File: src/rtl/control_puerta.sv
// control_puerta: door-sequencing controller.
// Conditions the raw board inputs (2-FF synchronizers, per-button debounce,
// shared request edge) and runs a single Moore state machine that drives the
// door motor.
// Ports:
//   clk            system clock, rising edge
//   rst_n          asynchronous active-low reset
//   btn_in/btn_out raw inside/outside buttons (active-high)
//   fc_abierta     fully-open limit switch
//   fc_cerrada     fully-closed limit switch
//   obstaculo      obstacle sensor
//   motor_abrir    drive motor in the open direction
//   motor_cerrar   drive motor in the close direction
//   puerta_abierta high while the door is held open
//   falla          high while faulted
//   estado         state code (CERRADA=0 .. FALLA=4)
module control_puerta #(
  parameter int unsigned DEB_CYC = 4,
  parameter int unsigned T_OPEN  = 20,
  parameter int unsigned T_MOVE  = 50,
  parameter int unsigned CW      = 16
) (
  input  logic       clk,
  input  logic       rst_n,
  input  logic       btn_in,
  input  logic       btn_out,
  input  logic       fc_abierta,
  input  logic       fc_cerrada,
  input  logic       obstaculo,
  output logic       motor_abrir,
  output logic       motor_cerrar,
  output logic       puerta_abierta,
  output logic       falla,
  output logic [2:0] estado
);

  typedef enum logic [2:0] {
    CERRADA  = 3'd0,
    ABRIENDO = 3'd1,
    ABIERTA  = 3'd2,
    CERRANDO = 3'd3,
    FALLA    = 3'd4
  } state_t;

  localparam logic [CW-1:0] DEB_LAST  = CW'(DEB_CYC - 1);
  localparam logic [CW-1:0] OPEN_LOAD = CW'(T_OPEN);
  localparam logic [CW-1:0] MOVE_LOAD = CW'(T_MOVE);
  localparam logic [CW-1:0] ONE       = CW'(1);

  // Input synchronizers: {btn_in, btn_out, fc_abierta, fc_cerrada, obstaculo}
  logic [4:0] sync1, sync2;
  logic [1:0] s_btn;
  logic       s_fca, s_fcc, s_obs;
  logic [1:0] rise;
  logic       req;

  always_ff @(posedge clk or negedge rst_n) begin
    if (!rst_n) begin
      sync1 <= '0;
      sync2 <= '0;
    end else begin
      sync1 <= {btn_in, btn_out, fc_abierta, fc_cerrada, obstaculo};
      sync2 <= sync1;
    end
  end

  assign s_btn = sync2[4:3];
  assign s_fca = sync2[2];
  assign s_fcc = sync2[1];
  assign s_obs = sync2[0];

  // One debouncer per button. The counter tracks consecutive cycles in which
  // the synchronized level disagrees with the debounced one.
  for (genvar g = 0; g < 2; g++) begin : g_deb
    logic          deb, deb_q;
    logic [CW-1:0] cnt;

    always_ff @(posedge clk or negedge rst_n) begin
      if (!rst_n) begin
        deb   <= 1'b0;
        deb_q <= 1'b0;
        cnt   <= '0;
      end else begin
        deb_q <= deb;
        if (s_btn[g] != deb) begin
          if (cnt == DEB_LAST) begin
            deb <= s_btn[g];
            cnt <= '0;
          end else begin
            cnt <= cnt + ONE;
          end
        end else begin
          cnt <= '0;
        end
      end
    end

    assign rise[g] = deb & ~deb_q;
  end

  // Simultaneous edges on both buttons collapse into one request.
  assign req = |rise;

  // Single timer shared by the move and hold phases (never active together).
  state_t        state, state_nx;
  logic [CW-1:0] tmr, tmr_nx;

  always_ff @(posedge clk or negedge rst_n) begin
    if (!rst_n) begin
      state <= CERRADA;
      tmr   <= '0;
    end else begin
      state <= state_nx;
      tmr   <= tmr_nx;
    end
  end

  // The move timer holds the motor cycles still allowed including the current
  // one, so a value of 1 without a limit switch means this is the last cycle:
  // the motor is high for exactly T_MOVE cycles.
  always_comb begin
    state_nx = state;
    tmr_nx   = tmr;
    if (s_fca && s_fcc) begin
      state_nx = FALLA;
    end else begin
      case (state)
        CERRADA: begin
          if (req) begin
            state_nx = ABRIENDO;
            tmr_nx   = MOVE_LOAD;
          end
        end
        ABRIENDO: begin
          if (s_fca) begin
            state_nx = ABIERTA;
            tmr_nx   = OPEN_LOAD;
          end else if (tmr <= ONE) begin
            state_nx = FALLA;
          end else begin
            tmr_nx = tmr - ONE;
          end
        end
        ABIERTA: begin
          if (req || s_obs) begin
            tmr_nx = OPEN_LOAD;
          end else if (tmr == '0) begin
            state_nx = CERRANDO;
            tmr_nx   = MOVE_LOAD;
          end else begin
            tmr_nx = tmr - ONE;
          end
        end
        CERRANDO: begin
          if (s_obs || req) begin
            state_nx = ABRIENDO;
            tmr_nx   = MOVE_LOAD;
          end else if (s_fcc) begin
            state_nx = CERRADA;
          end else if (tmr <= ONE) begin
            state_nx = FALLA;
          end else begin
            tmr_nx = tmr - ONE;
          end
        end
        FALLA:   state_nx = FALLA;
        default: state_nx = FALLA;
      endcase
    end
  end

  always_comb begin
    motor_abrir    = 1'b0;
    motor_cerrar   = 1'b0;
    puerta_abierta = 1'b0;
    falla          = 1'b0;
    case (state)
      ABRIENDO: motor_abrir    = 1'b1;
      ABIERTA:  puerta_abierta = 1'b1;
      CERRANDO: motor_cerrar   = 1'b1;
      FALLA:    falla          = 1'b1;
      default:  ;
    endcase
  end

  assign estado = state;

endmodule

File: config.mk
export PLATFORM = ihp-sg13g2
export DESIGN_NAME = control_puerta
export DESIGN_NICKNAME = d
export VERILOG_FILES = /design/src/rtl/control_puerta.sv
export SDC_FILE = /design/constraint.sdc
export NUM_CORES = 1
export LEC_CHECK = 0
export ABC_AREA = 0
export BUFFER_PORTS_ARGS = -buffer_cell sg13g2_buf_2
export CAP_MARGIN = 10
export CORE_ASPECT_RATIO = 1.25
export CORE_MARGIN = 35
export CORE_UTILIZATION = 46
export DETAILED_ROUTE_END_ITERATION = 12
export GPL_ROUTABILITY_DRIVEN = 0
export MAX_ROUTING_LAYER = Metal4
export PLACE_DENSITY = 0.69
export SETUP_SLACK_MARGIN = 0.3
export SYNTH_ARGS = -nofsm -noshare
export SYNTH_HDL_FRONTEND = slang
export SYNTH_SLANG_ARGS = --single-unit
File: constraint.sdc
create_clock -name clk -period 1.5 [get_ports clk]
set_input_delay 0.225 -clock clk [delete_from_list [all_inputs] [get_ports clk]]
set_output_delay 0.225 -clock clk [all_outputs]
set_load 0.03 [all_outputs]
; Word level (Yosys, flattened, before mapping)
; Cells that the tools add are included.
[totals]
out_inout_bits = 7
regBits = 65
word_cells = 67
in_bits = 7
[classes]
n_addsub = 3
n_bitwise = 5
n_mux = 25
n_eq_ne = 13
n_reduce_logical = 10
magnitude_cmp = 1
[op_table]
columns = op, count
row1 = 2-to-1 mux 16 bit, 11
row2 = case mux 16 bit (4 select lines), 1
row3 = adder 16 x 1 -> 16 bit (second input constant), 2
row4 = == test 16 x 2 -> 1 bit (second input constant), 2
row5 = 2-to-1 mux 3 bit, 8
row6 = less-or-equal comparator 16 x 1 -> 1 bit (second input constant), 1
row7 = zero test 16 bit, 1
row8 = subtractor 16 x 1 -> 16 bit (second input constant), 1
row9 = inequality test 3 bit (second input constant), 4
row10 = case mux 3 bit (4 select lines), 1
row11 = == test 3 x 2 -> 1 bit (second input constant), 2
row12 = 2-to-1 mux 1 bit, 4
row13 = AND reduction 2 bit, 2
row14 = AND reduction 4 bit, 1
row15 = nonzero test 4 bit, 1
row16 = == test 3 x 1 -> 1 bit (second input constant), 1
row17 = == test 3 bit (second input constant), 1
row18 = zero test 3 bit, 1
row19 = NOT 1 bit, 3
row20 = AND reduction 3 bit, 1
row21 = AND 1 bit, 2
row22 = inequality test 1 bit, 2
row23 = inequality test 2 bit (second input constant), 1
row24 = OR reduction 2 bit, 1
row25 = other kinds (2), 2

; Longest topological paths before layout
; Gate-level depths: netlist of the first run.
[logic_depth]
ltp_word = 7
depth_mapped = 8
ltp_nobuf = 5

; Worst setup path before layout of the first run
; Ideal clock, no wire load.
[synth_path]
kind = reg-to-reg
start = register state[2], in the netlist estado[2]
end = register tmr[12]
synth_period_minus_slack_ns = 1.220
path_slack_ns = 0.280
arrival_time_ns = 1.089
stages_incl_launch_ff = 9
path_cell_list = dfrbpq_1 > buf_4 > nand3b_1 > nor4_1 > or3_1 > buf_2 > buf_2 > a22oi_1 > o21ai_1
[synth_via]
elab_chain_cells = 3
elab_cells_between_ends = 9
[synth_rtl]
columns = item, line_no
row1 = from (decl), 105  ; state_t state, state_nx;
row2 = from (signal assigned), 113  ; state <= state_nx;
row3 = "== test 3 x 2 -> 1 bit, or another cell as far along", 127  ; case (state)
row4 = "inequality test 3 bit (no source line), or another cell as far along", n/a
row5 = AND reduction 4 bit (no source line), n/a
row6 = to (signal assigned), 114  ; tmr <= tmr_nx;
row7 = to (decl), 106  ; logic [CW-1:0] tmr, tmr_nx;
; Parallel ways exist; a longest one is shown, timed or not.
; A chain may end at the register's enable or synchronous reset.

; Worst setup path after layout of the first run
[layout_path]
start = register tmr[1]
end = register tmr[9]
[layout_via]
elab_chain_cells = 5
elab_cells_between_ends = 10
[layout_rtl]
columns = item, line_no
row1 = subtractor 16 x 1 -> 16 bit or less-or-equal comparator 16 x 1 -> 1 bit (tied branches), n/a
row2 = 2-to-1 mux 16 bit, "138, 160"
row3 = 2-to-1 mux 16 bit, 158  ; end else if (s_fcc) begin
row4 = 2-to-1 mux 16 bit, 155  ; if (s_obs || req) begin
row5 = case mux 16 bit (4 select lines) *, 127
; Every way passes the cells marked *; elsewhere a longest branch is shown, timed or not. The select of a mux whose other input is x is not followed.

==> results.py, run 1 <==
metrics = {
    "die": {
        "tapcell.inserted": 0,
        "design.die.area_um2": 33770,
        "die_w_um": 171.5,
        "die_height_um": 196.9,
        "top_level_ports": 14,
        "coreArea_um2": 12250,
        "fp-row-count": 32,
        "starting_utilization_of_the_core_area": 0.4837,
    },
    "critical_path": {
        "worstReg2RegStart": "tmr[1]",
        "regToRegSetupSlack_ns": 0.28,
        "cp_data_arrival_time_ns": 1.43,
        "timing.rr.end": "tmr[9]",
        "path_class": "reg -> reg",
        "cp_data_required_time_ns": 1.71,
        "worstRegToRegCells": 8,
        "setup.worst_path.start_class": "register",
        "endpoint_kind": "register",
        "cp_max_fo": 4,
    },
    "timing": {
        "setup_repair_after_global_routing_missed_its_margin": "true",
        "skew_ns": 0.003254,
        "relSlewSlack": 0.9086,
        "fmax_mhz": 822.4,
        "min_period_ns": 1.216,
        "pins_over_their_fanout_limit": 1,
        "min_period_over_period": 0.8106,
        "finalMaxSlewViolations": 0,
        "setup_violations": 0,
        "totalNegativeSetupSlack_ns": 0,
        "finalHoldViolations": 0,
        "timing_worst_slew_pin_value_ns": 0.2291,
    },
    "route": {
        "via_per_inst": 6.200,
        "detail_route.first_pass.iterations": 4,
        "drtIter0Drc": 200,
        "postRouteAntennaNets": 0,
        "route.final.wire_length_um": 10060,
        "detail_route.drc_violations": 0,
        "routed_wire_length_per_instance_um": 21.91,
        "vias": 2846,
    },
    "synth": {
        "leading_area_contributor_after_synthesis": "sg13g2_dfrbpq_1",
        "synth_most_common_cell": "sg13g2_dfrbpq_1",
        "seq_area_frac_synth": 0.5374,
        "synth-xor-area-share": 0.07349,
        "syn_area_um2": 5926,
        "postSynthCellCount": 346,
        "synth_warnings": 1,
        "synthesis.nets": 353,
        "portion_of_netlist_area_occupied_by_mux_cells": 0.009186,
        "synth-compound-area-share": 0.07283,
        "post-synth-top-area-fraction": 0.5374,
        "avgSynthCellArea_um2": 17.13,
        "biggest_area_contributors_in_the_synthesized_netlist": "sg13g2_dfrbpq_1 (54%), sg13g2_nor2_1 (5.5%), sg13g2_xor2_1 (4.2%)",
        "synth-seq-cells": 65,
        "number_of_different_library_cells_in_the_post_synthesis_netlist": 30,
        "synth_simple_gate_area_frac": 0.2704,
        "combinational_family_with_the_most_area_after_synthesis": "simple AND/OR/NAND/NOR gates",
        "synthTopCellsByCount": "sg13g2_dfrbpq_1 (65), sg13g2_nor2_1 (45), sg13g2_nand3_1 (21)",
        "synth_top_flop_cell": "sg13g2_dfrbpq_1",
    },
    "cells_and_area": {
        "insertedDiodeCount": 0,
        "design.final.nets": 453,
        "syn2layout_area_growth_pct": 24.16,
        "share_of_final_layout_standard_cells_stronger_than_drive_strength_1": 0.2113,
        "postLayoutCoreUtil": 0.6006,
        "finalInstanceArea_um2": 7357,
    },
    "clock_network": {
        "clock_tree_from_tritoncts": "built",
        "cts.clk_slew.worst_paths_ns": 0.03,
        "cts_max_path_buffers": 2,
        "clock_latency_ns": 0.33,
        "tritoncts.num_buffers": 17,
        "cts_num_sinks": 65,
        "htreeDepth": 4,
        "root_buffer_cell": "sg13g2_buf_4",
    },
    "run": {
        "max_cap_violations": 0,
    },
    "placement": {
        "detailed_place_hpwl_um": 6925,
        "detailed_place.area_um2": 6183,
        "portBuffers": 13,
    },
    "run_status": {
        "failed_checks": "fanout limit",
        "result_of_the_run": "finished, violations left",
    },
    "global_routing": {
        "grt_pass1_wl_um": 16180,
        "vias_in_the_first_global_route": 2736,
        "grt_overflow_total": 0,
        "antenna_found_initial": 0,
        "track_usage": 0.05655,
        "grt_start_max_net_pins": 17,
    },
    "min_path": {
        "hold_path_class": "in -> async",
    },
    "power": {
        "power_frac_comb": 0.113,
        "cellInternalPower_mw": 3.616,
        "power_density_nw_per_um2": 612.2,
        "vdd_ir_drop_max_uv": 5664,
        "leakage_nw": 352.6,
        "p_clk_frac": 0.297,
        "total_switching_power_mw": 0.8885,
        "power.switching_fraction": 0.1972,
        "seq_power_share": 0.590,
    },
}
[per-stage QoR]
stage	power, mW	std cells	setup slack [ns]	hold WS [ns]
CTS	4.481	435	0.2813	0.1228
global placement	3.085	378	0.1749	0.1851
global route	4.677	459	0.2045	0.1137
floorplan	2.949	346	0.3206	0.1836
detailed placement	3.095	378	0.03459	0.1842
finish	4.505	459	0.2841	0.1353
[cell type report]
cell class | instances | area (µm²)
sequential | 65 | 3217
inverter | 19 | 103.4
timing repair buffer | 93 | 909.0
multi-input combinational | 250 | 2654
clock inverter | 15 | 81.65
fill | 619 | 4893
clock buffer | 17 | 391.9
[worst max-delay path: stages (launching register included)]
cell	delay, ns
sg13g2_dfrbpq_1	0.21
sg13g2_nor4_2	0.20
sg13g2_buf_1	0.13
sg13g2_buf_1	0.07
sg13g2_nand3_1	0.08
sg13g2_buf_2	0.12
sg13g2_nor4_2	0.13
sg13g2_a22oi_1	0.09
sg13g2_nand2_1	0.05
[layer usage]
metal | vias to the layer above | wire (µm) | GRT usage
Metal3 | 73 | 4064 | 0.05889
Metal4 | 0 | 469 | 0
Metal2 | 1296 | 5523 | 0.1102
Metal1 | 1477 | - | -
Metal5 | - | 0 | -
[worst max path at each step]
stage          slack [ns]  cells after the start          from           to
3_5_place_dp         0.03                      5  g_deb[1].deb      tmr[12]
6_report             0.28                      8        tmr[1]       tmr[9]
2_1_floorplan        0.32                      6     estado[2]       tmr[5]
3_3_place_gp         0.17                      6  g_deb[0].deb       tmr[4]
5_1_grt              0.20                      8        tmr[1]       tmr[9]
4_1_cts              0.28                      4     estado[0]  motor_abrir
[sequential cells by signal (all words and copies together) (netlist names)]
name / cells
sync2: 5
g_deb.cnt: 32
tmr: 16
g_deb.deb: 2
g_deb.deb_q: 2
estado: 3
sync1: 5
[power groups by stage]
| stage | logic (mW) | registers (mW) | clock network [mW] |
|---|---|---|---|
| floorplan | 0.308 | 2.64 | 0 |
| global placement | 0.421 | 2.66 | 0 |
| detailed placement | 0.427 | 2.67 | 0 |
| CTS | 0.459 | 2.65 | 1.37 |
| global route | 0.556 | 2.67 | 1.45 |
| finish | 0.507 | 2.66 | 1.34 |
[cell families after synthesis]
group | count (synthesis)
XOR/XNOR | 30
AO/OA/AOI/OAI | 43
AND/OR/NAND/NOR | 174
flip-flops | 65
buffers and inverters | 31
multiplexers | 3
[what timing repair did]
item | CTS | global route
resized for setup | 25 | 40
setup buffers | 20 | 24
pin swaps | 9 | 23
setup endpoints to repair | 25 | 34
hold endpoints to repair | 5 | 0
hold buffers | 5 | 0
cloned | 0 | 0
[cell usage in the layout (no fill, tap or decap), types with 2 or more instances in the layout]
cell | synthesis | layout
sg13g2_dfrbpq_2 | 0 | 18
sg13g2_nand4_1 | 14 | 14
sg13g2_buf_2 | 7 | 25
sg13g2_a21oi_1 | 15 | 14
sg13g2_nor3_1 | 19 | 17
sg13g2_nand3b_1 | 3 | 3
sg13g2_dlygate4sd3_1 | 0 | 5
sg13g2_and2_1 | 10 | 9
sg13g2_a22oi_1 | 7 | 7
sg13g2_or2_1 | 4 | 3
sg13g2_buf_1 | 3 | 52
sg13g2_o21ai_1 | 15 | 15
sg13g2_nor2_1 | 45 | 41
sg13g2_nor3_2 | 0 | 2
sg13g2_nor4_2 | 1 | 7
sg13g2_and4_1 | 7 | 4
sg13g2_buf_4 | 2 | 5
sg13g2_or4_1 | 3 | 3
sg13g2_nand2b_1 | 5 | 4
sg13g2_or2_2 | 1 | 2
sg13g2_nand3_1 | 21 | 21
sg13g2_xor2_1 | 17 | 17
sg13g2_xnor2_1 | 13 | 13
sg13g2_mux2_1 | 3 | 3
sg13g2_nor2_2 | 0 | 4
sg13g2_and4_2 | 0 | 3
sg13g2_nor4_1 | 12 | 6
sg13g2_buf_8 | 0 | 23
sg13g2_inv_1 | 19 | 34
sg13g2_nand2_1 | 20 | 19
sg13g2_or3_1 | 3 | 2
sg13g2_nor2b_1 | 5 | 2
sg13g2_dfrbpq_1 | 65 | 47
sg13g2_a21o_1 | 2 | 2
sg13g2_nor2b_2 | 0 | 3
sg13g2_a221oi_1 | 4 | 4
Power figures use the tool's default switching activity.
==> inputs of run 2 (changes only) <==
==> constraint.sdc (replaced) <==
create_clock -name clk -period 1.13 [get_ports clk]
set_input_delay 0.1695 -clock clk [delete_from_list [all_inputs] [get_ports clk]]
set_output_delay 0.1695 -clock clk [all_outputs]
set_load 0.03 [all_outputs]
==> run 2 against run 1 <==
  * Total power grew 46%
  * Core utilization grew 12 points
  * Critical endpoint is now tmr[13]
  * Worst hold slack lost 0.049 ns
  * Maximum frequency shrank 2.4%
  * Design area grew 19%
  * Clock-buffer cell count is the same
  * The run ends with fanout limit, setup timing unresolved
  * Clock power grew 35%
  * Combinational power grew 150%
  * Register-to-register slack lost 0.40 ns
  * Sequential cell count is the same
  * Global-route usage grew 1.1 points
==> results.py, run 2 (same netlist as run 1, synthesis figures left out) <==
metrics = {
    "placement": {
        "detailed_place.area_um2": 6623,
        "detailed_place_hpwl_um": 7504,
        "portBuffers": 13,
    },
    "route": {
        "routed_wire_length_per_instance_um": 25.54,
        "detail_route.drc_violations": 0,
        "route.final.wire_length_um": 13690,
        "detail_route.first_pass.iterations": 4,
        "via_per_inst": 6.325,
        "postRouteAntennaNets": 0,
        "drtIter0Drc": 234,
        "vias": 3390,
    },
    "timing": {
        "setup_violations": 21,
        "finalMaxSlewViolations": 0,
        "timing_worst_slew_pin_value_ns": 0.2287,
        "setup_repair_after_global_routing_missed_its_margin": "true",
        "skew_ns": 0.004445,
        "min_period_ns": 1.246,
        "finalWorstSetupSlack_ns": -0.1161,
        "pins_over_their_fanout_limit": 1,
        "worst_hold_margin_ns": 0.08595,
        "finalHoldViolations": 0,
        "relSlewSlack": 0.9088,
        "fmax_mhz": 802.5,
        "min_period_over_period": 1.103,
    },
    "cells_and_area": {
        "mostFrequentLayoutCell": "sg13g2_buf_1",
        "top_regs": "g_deb.cnt (32), tmr (16)",
        "largest-register": "g_deb.cnt",
        "syn2layout_area_growth_pct": 48.04,
        "insertedDiodeCount": 0,
        "finalInstanceArea_um2": 8773,
        "layout.cells.most_common_list": "sg13g2_buf_1 (91), sg13g2_buf_8 (41), sg13g2_nor2_1 (38)",
        "design.final.nets": 530,
        "largest_register_ffs": 32,
        "share_of_final_layout_standard_cells_stronger_than_drive_strength_1": 0.3433,
    },
    "global_routing": {
        "grt_start_max_net_pins": 17,
        "grt_pass1_wl_um": 19350,
        "vias_in_the_first_global_route": 3095,
        "antenna_found_initial": 0,
        "track_usage": 0.06770,
        "grt_overflow_total": 0,
    },
    "die": {
        "top_level_ports": 14,
        "fp-row-count": 32,
        "die_height_um": 196.9,
        "coreArea_um2": 12250,
        "die_w_um": 171.5,
        "tapcell.inserted": 0,
        "starting_utilization_of_the_core_area": 0.4837,
        "design.die.area_um2": 33770,
    },
    "clock_network": {
        "cts_max_path_buffers": 2,
        "htreeDepth": 4,
        "clock_tree_from_tritoncts": "built",
        "tritoncts.num_buffers": 17,
        "clock_latency_ns": 0.33,
        "root_buffer_cell": "sg13g2_buf_4",
        "cts.clk_slew.worst_paths_ns": 0.03,
        "cts_num_sinks": 65,
    },
    "critical_path": {
        "cp_data_required_time_ns": 1.34,
        "timing.rr.end": "tmr[13]",
        "regToRegSetupSlack_ns": -0.12,
        "worstReg2RegStart": "g_deb[0].deb",
        "critPathLaunch": "g_deb[0].deb",
        "cp_max_fo": 6,
        "critPathCapture": "tmr[13]",
        "endpoint_kind": "register",
        "worstRegToRegCells": 10,
        "setup.worst_path.start_class": "register",
        "path_class": "reg -> reg",
        "cp_data_arrival_time_ns": 1.45,
    },
    "run_status": {
        "failed_checks": "fanout limit, setup timing",
        "result_of_the_run": "finished, violations left",
    },
    "power": {
        "vdd_ir_drop_max_uv": 12930,
        "leakage_nw": 306.5,
        "power_density_nw_per_um2": 747.5,
        "design_power_total_mw": 6.558,
    },
    "run": {
        "max_cap_violations": 0,
    },
    "min_path": {
        "hold_path_class": "in -> async",
    },
}
==> run 2: changes by cell type in the layout (fill, tap and decap cells not counted), moves of 11 or more <==
cell and change:
sg13g2_buf_8 +18, sg13g2_buf_2 +11, sg13g2_nor3_1 -12, sg13g2_dfrbpq_1 -12
sg13g2_nor3_2 +12, sg13g2_dfrbpq_2 +12, sg13g2_buf_1 +39
==> run 2: routing by layer <==
layer / up-vias / routed length, µm / track usage
Metal4: 0 / 1485 / 0.002199
Metal3: 226 / 4664 / 0.06621
Metal2: 1525 / 7542 / 0.1350
Metal1: 1639 / - / -
Metal5: - / 0 / -
==> run 2: through the flow <==
step	worst slack, ns	setup TNS (ns)	std cells	utilization
floorplan	-0.009011	-0.07078	346	-
global placement	-0.03300	-0.1131	421	0.5406
detailed placement	-0.08168	-0.8025	421	0.5406
CTS	-0.01700	-0.03621	496	0.6605
global route	-0.1919	-3.313	536	0.7161
finish	-0.1161	-1.513	536	0.7161
==> run 2: area by class of cell <==
cell class / instances / area, µm²
inverters: 19 / 117.9
fillers: 483 / 3478
clock inverters: 15 / 81.65
multi-input cells: 250 / 2879
clock buffers: 17 / 391.9
flip-flops and latches: 65 / 3239
repair buffers: 170 / 2063
==> run 2: repair_timing <==
item / in CTS / in global routing
setup buffers: 38 / 40
hold buffers: 5 / 0
endpoints found under the hold margin: 5 / 0
pin swaps: 43 / 50
setup endpoints to repair: 53 / 60
cloned: 0 / 0
resized for setup: 100 / 52
==> run 2: report_power, final <==
group | switching (mW) | internal, mW | total [mW]
Combinational | 0.600 | 0.647 | 1.25
Clock | 0.703 | 1.11 | 1.81
Sequential | 0.0984 | 3.40 | 3.50
==> run 2: how the worst min path moves through the flow <==
stage,startpoint,to,cells past startpoint
2_1_floorplan,sync1[0],sync2[0],0
6_report,rst_n,g_deb[0].cnt[10],1
3_5_place_dp,sync1[3],sync2[3],0
3_3_place_gp,sync1[1],sync2[1],0
5_1_grt,rst_n,g_deb[0].cnt[10],1
4_1_cts,rst_n,g_deb[0].cnt[10],1
==> run 2: critical path, stage by stage (launching register included) <==
cell             delay (ns)
sg13g2_dfrbpq_1        0.18
sg13g2_nor2b_2         0.10
sg13g2_buf_2           0.09
sg13g2_nor4_2          0.21
sg13g2_buf_2           0.15
sg13g2_nor3_2          0.04
sg13g2_buf_2           0.10
sg13g2_buf_2           0.08
sg13g2_buf_8           0.08
sg13g2_nand3_1         0.04
sg13g2_o21ai_1         0.06
==> inputs of run 3 (changes only) <==
--- a/config.mk
+++ b/config.mk
@@ -19,3 +19,4 @@
 export SYNTH_ARGS = -nofsm -noshare
 export SYNTH_HDL_FRONTEND = slang
 export SYNTH_SLANG_ARGS = --single-unit
+export TNS_END_PERCENT = 1
==> constraint.sdc (replaced) <==
create_clock -name clk -period 1.6 [get_ports clk]
set_input_delay 0.24 -clock clk [delete_from_list [all_inputs] [get_ports clk]]
set_output_delay 0.24 -clock clk [all_outputs]
set_load 0.03 [all_outputs]
==> run 3 against run 2 <==
  * The flow finishes with violations (fanout limit)
  * Sequential cell count unchanged
  * Total power decreased by 37%
  * Clock power is 31% lower
  * Worst setup slack better by 0.46 ns
  * Critical endpoint is now tmr[14]
  * Highest routed layer unchanged
==> results.py, run 3 (same netlist as run 1, synthesis figures left out) <==
metrics = {
    "cells_and_area": {
        "top_regs": "g_deb.cnt (32), tmr (16)",
        "insertedDiodeCount": 0,
        "layout.cells.most_common_list": "sg13g2_dfrbpq_1 (63), sg13g2_nor2_1 (44), sg13g2_inv_1 (34)",
        "finalInstanceArea_um2": 6853,
        "share_of_final_layout_standard_cells_stronger_than_drive_strength_1": 0.1211,
        "mostFrequentLayoutCell": "sg13g2_dfrbpq_1",
        "largest-register": "g_deb.cnt",
        "largest_register_ffs": 32,
        "nFillCells": 644,
        "design.final.nets": 415,
        "postLayoutCoreUtil": 0.5594,
        "syn2layout_area_growth_pct": 15.65,
    },
    "global_routing": {
        "vias_in_the_first_global_route": 2602,
        "metal4_usage": 0,
        "use_metal2": 0.1017,
        "antenna_found_initial": 0,
        "grt_start_max_net_pins": 17,
        "track_usage": 0.05311,
        "grt_overflow_total": 0,
        "use_metal3": 0.05680,
        "busiest_layer": "Metal2",
        "grt_pass1_wl_um": 15330,
    },
    "route": {
        "drtIter0Drc": 137,
        "via_per_inst": 6.368,
        "route.final.wire_length_um": 9355,
        "detail_route.drc_violations": 0,
        "routed_wire_length_per_instance_um": 22.22,
        "detail_route.first_pass.iterations": 4,
        "postRouteAntennaNets": 0,
        "vias": 2681,
    },
    "timing": {
        "relSlewSlack": 0.8988,
        "finalHoldViolations": 0,
        "setup_violations": 0,
        "totalNegativeSetupSlack_ns": 0,
        "min_period_over_period": 0.7863,
        "min_period_ns": 1.258,
        "pins_over_their_fanout_limit": 1,
        "timing_worst_slew_pin_value_ns": 0.2537,
        "skew_ns": 0.004756,
        "fmax_mhz": 794.8,
        "finalMaxSlewViolations": 0,
        "setup_repair_after_global_routing_missed_its_margin": "true",
    },
    "placement": {
        "detailed_place_hpwl_um": 6810,
        "portBuffers": 13,
        "detailed_place.area_um2": 6151,
    },
    "clock_network": {
        "cts_num_sinks": 65,
        "tritoncts.num_buffers": 17,
        "cts.clk_slew.worst_paths_ns": 0.03,
        "root_buffer_cell": "sg13g2_buf_4",
        "clock_tree_from_tritoncts": "built",
        "clock_latency_ns": 0.33,
        "cts_max_path_buffers": 2,
        "htreeDepth": 4,
    },
    "critical_path": {
        "timing.rr.end": "tmr[14]",
        "regToRegSetupSlack_ns": 0.34,
        "cp_max_fo": 7,
        "worstRegToRegCells": 7,
        "cp_data_required_time_ns": 1.79,
        "cp_data_arrival_time_ns": 1.45,
        "path_class": "reg -> reg",
        "worstReg2RegStart": "estado[1]",
        "setup.worst_path.start_class": "register",
        "endpoint_kind": "register",
    },
    "die": {
        "coreArea_um2": 12250,
        "tapcell.inserted": 0,
        "die_height_um": 196.9,
        "die_w_um": 171.5,
        "design.die.area_um2": 33770,
        "top_level_ports": 14,
        "starting_utilization_of_the_core_area": 0.4837,
        "fp-row-count": 32,
    },
    "run_status": {
        "result_of_the_run": "finished, violations left",
        "failed_checks": "fanout limit",
    },
    "power": {
        "vdd_ir_drop_max_uv": 5170,
        "power_density_nw_per_um2": 605.0,
        "leakage_nw": 375.5,
    },
    "run": {
        "max_cap_violations": 0,
    },
    "min_path": {
        "hold_path_class": "in -> async",
    },
}
[run 3: cell types whose count changed in the layout (fill, tap and decap cells not counted), moves of 10 or more]
cell | before | now
sg13g2_buf_1 | 91 | 29
sg13g2_buf_2 | 36 | 18
sg13g2_buf_8 | 41 | 16
sg13g2_dfrbpq_1 | 35 | 63
sg13g2_dfrbpq_2 | 30 | 2
sg13g2_nand2_1 | 10 | 20
sg13g2_nand2_2 | 10 | 0
sg13g2_nor3_1 | 5 | 18
sg13g2_nor3_2 | 14 | 1
[run 3: area by class of cell]
class / instances / area [µm²] / area share
inverter: 19 / 103.4 / 0.01509
clock inverter: 15 / 81.65 / 0.01191
sequential: 65 / 3188 / 0.4652
clock buffer: 17 / 391.9 / 0.05719
multi-input combinational: 250 / 2589 / 0.3778
timing repair buffer: 55 / 499.0 / 0.07281
[run 3: report_power, final]
part           switching, mW  internal, mW  total [mW]
Clock                  0.467         0.779        1.25
Sequential            0.0956          2.39        2.48
Combinational          0.242         0.176       0.418
Total                  0.805          3.34        4.15
[run 3: worst max-delay path by stage]
stage / start / to / slack (ns) / cells after the start
after floorplan: estado[2] / tmr[12] / 0.38 / 8
after global placement: g_deb[1].deb / tmr[11] / 0.24 / 6
after global routing: estado[1] / tmr[7] / 0.24 / 7
after detailed placement: g_deb[1].deb / tmr[14] / 0.23 / 6
after CTS: estado[0] / motor_cerrar / 0.25 / 4
final: estado[1] / tmr[14] / 0.34 / 7
[run 3: per-layer routing]
layer | up-vias | routed length, µm
Metal1 | 1402 | -
Metal2 | 1200 | 5302
Metal3 | 79 | 3706
Metal4 | 0 | 346
Metal5 | - | 0
[run 3: worst max-delay path, stage by stage (launching register included)]
cell             delay, ns
sg13g2_dfrbpq_2       0.22
sg13g2_nor2b_1        0.15
sg13g2_nand4_1        0.18
sg13g2_a22oi_1        0.15
sg13g2_buf_2          0.14
sg13g2_buf_2          0.12
sg13g2_nand4_1        0.11
sg13g2_o21ai_1        0.07
[run 3: metrics by stage]
stage | instances | power, mW | setup slack [ns] | hold WS, ns
finish | 421 | 4.146 | 0.3419 | 0.1261
global route | 421 | 4.326 | 0.2440 | 0.1092
CTS | 417 | 4.168 | 0.2541 | 0.1191
detailed placement | 377 | 2.899 | 0.2308 | 0.1848
global placement | 377 | 2.885 | 0.2433 | 0.1846
floorplan | 346 | 2.757 | 0.3799 | 0.1836
[run 3: what timing repair did]
| action | 4_1_cts | 5_1_grt |
|---|---|---|
| endpoints found under the setup margin | 18 | 26 |
| hold buffers | 5 | 0 |
| resized for setup | 2 | 14 |
| hold endpoints to repair | 5 | 0 |
| setup buffers | 3 | 4 |
| pin swaps | 1 | 2 |
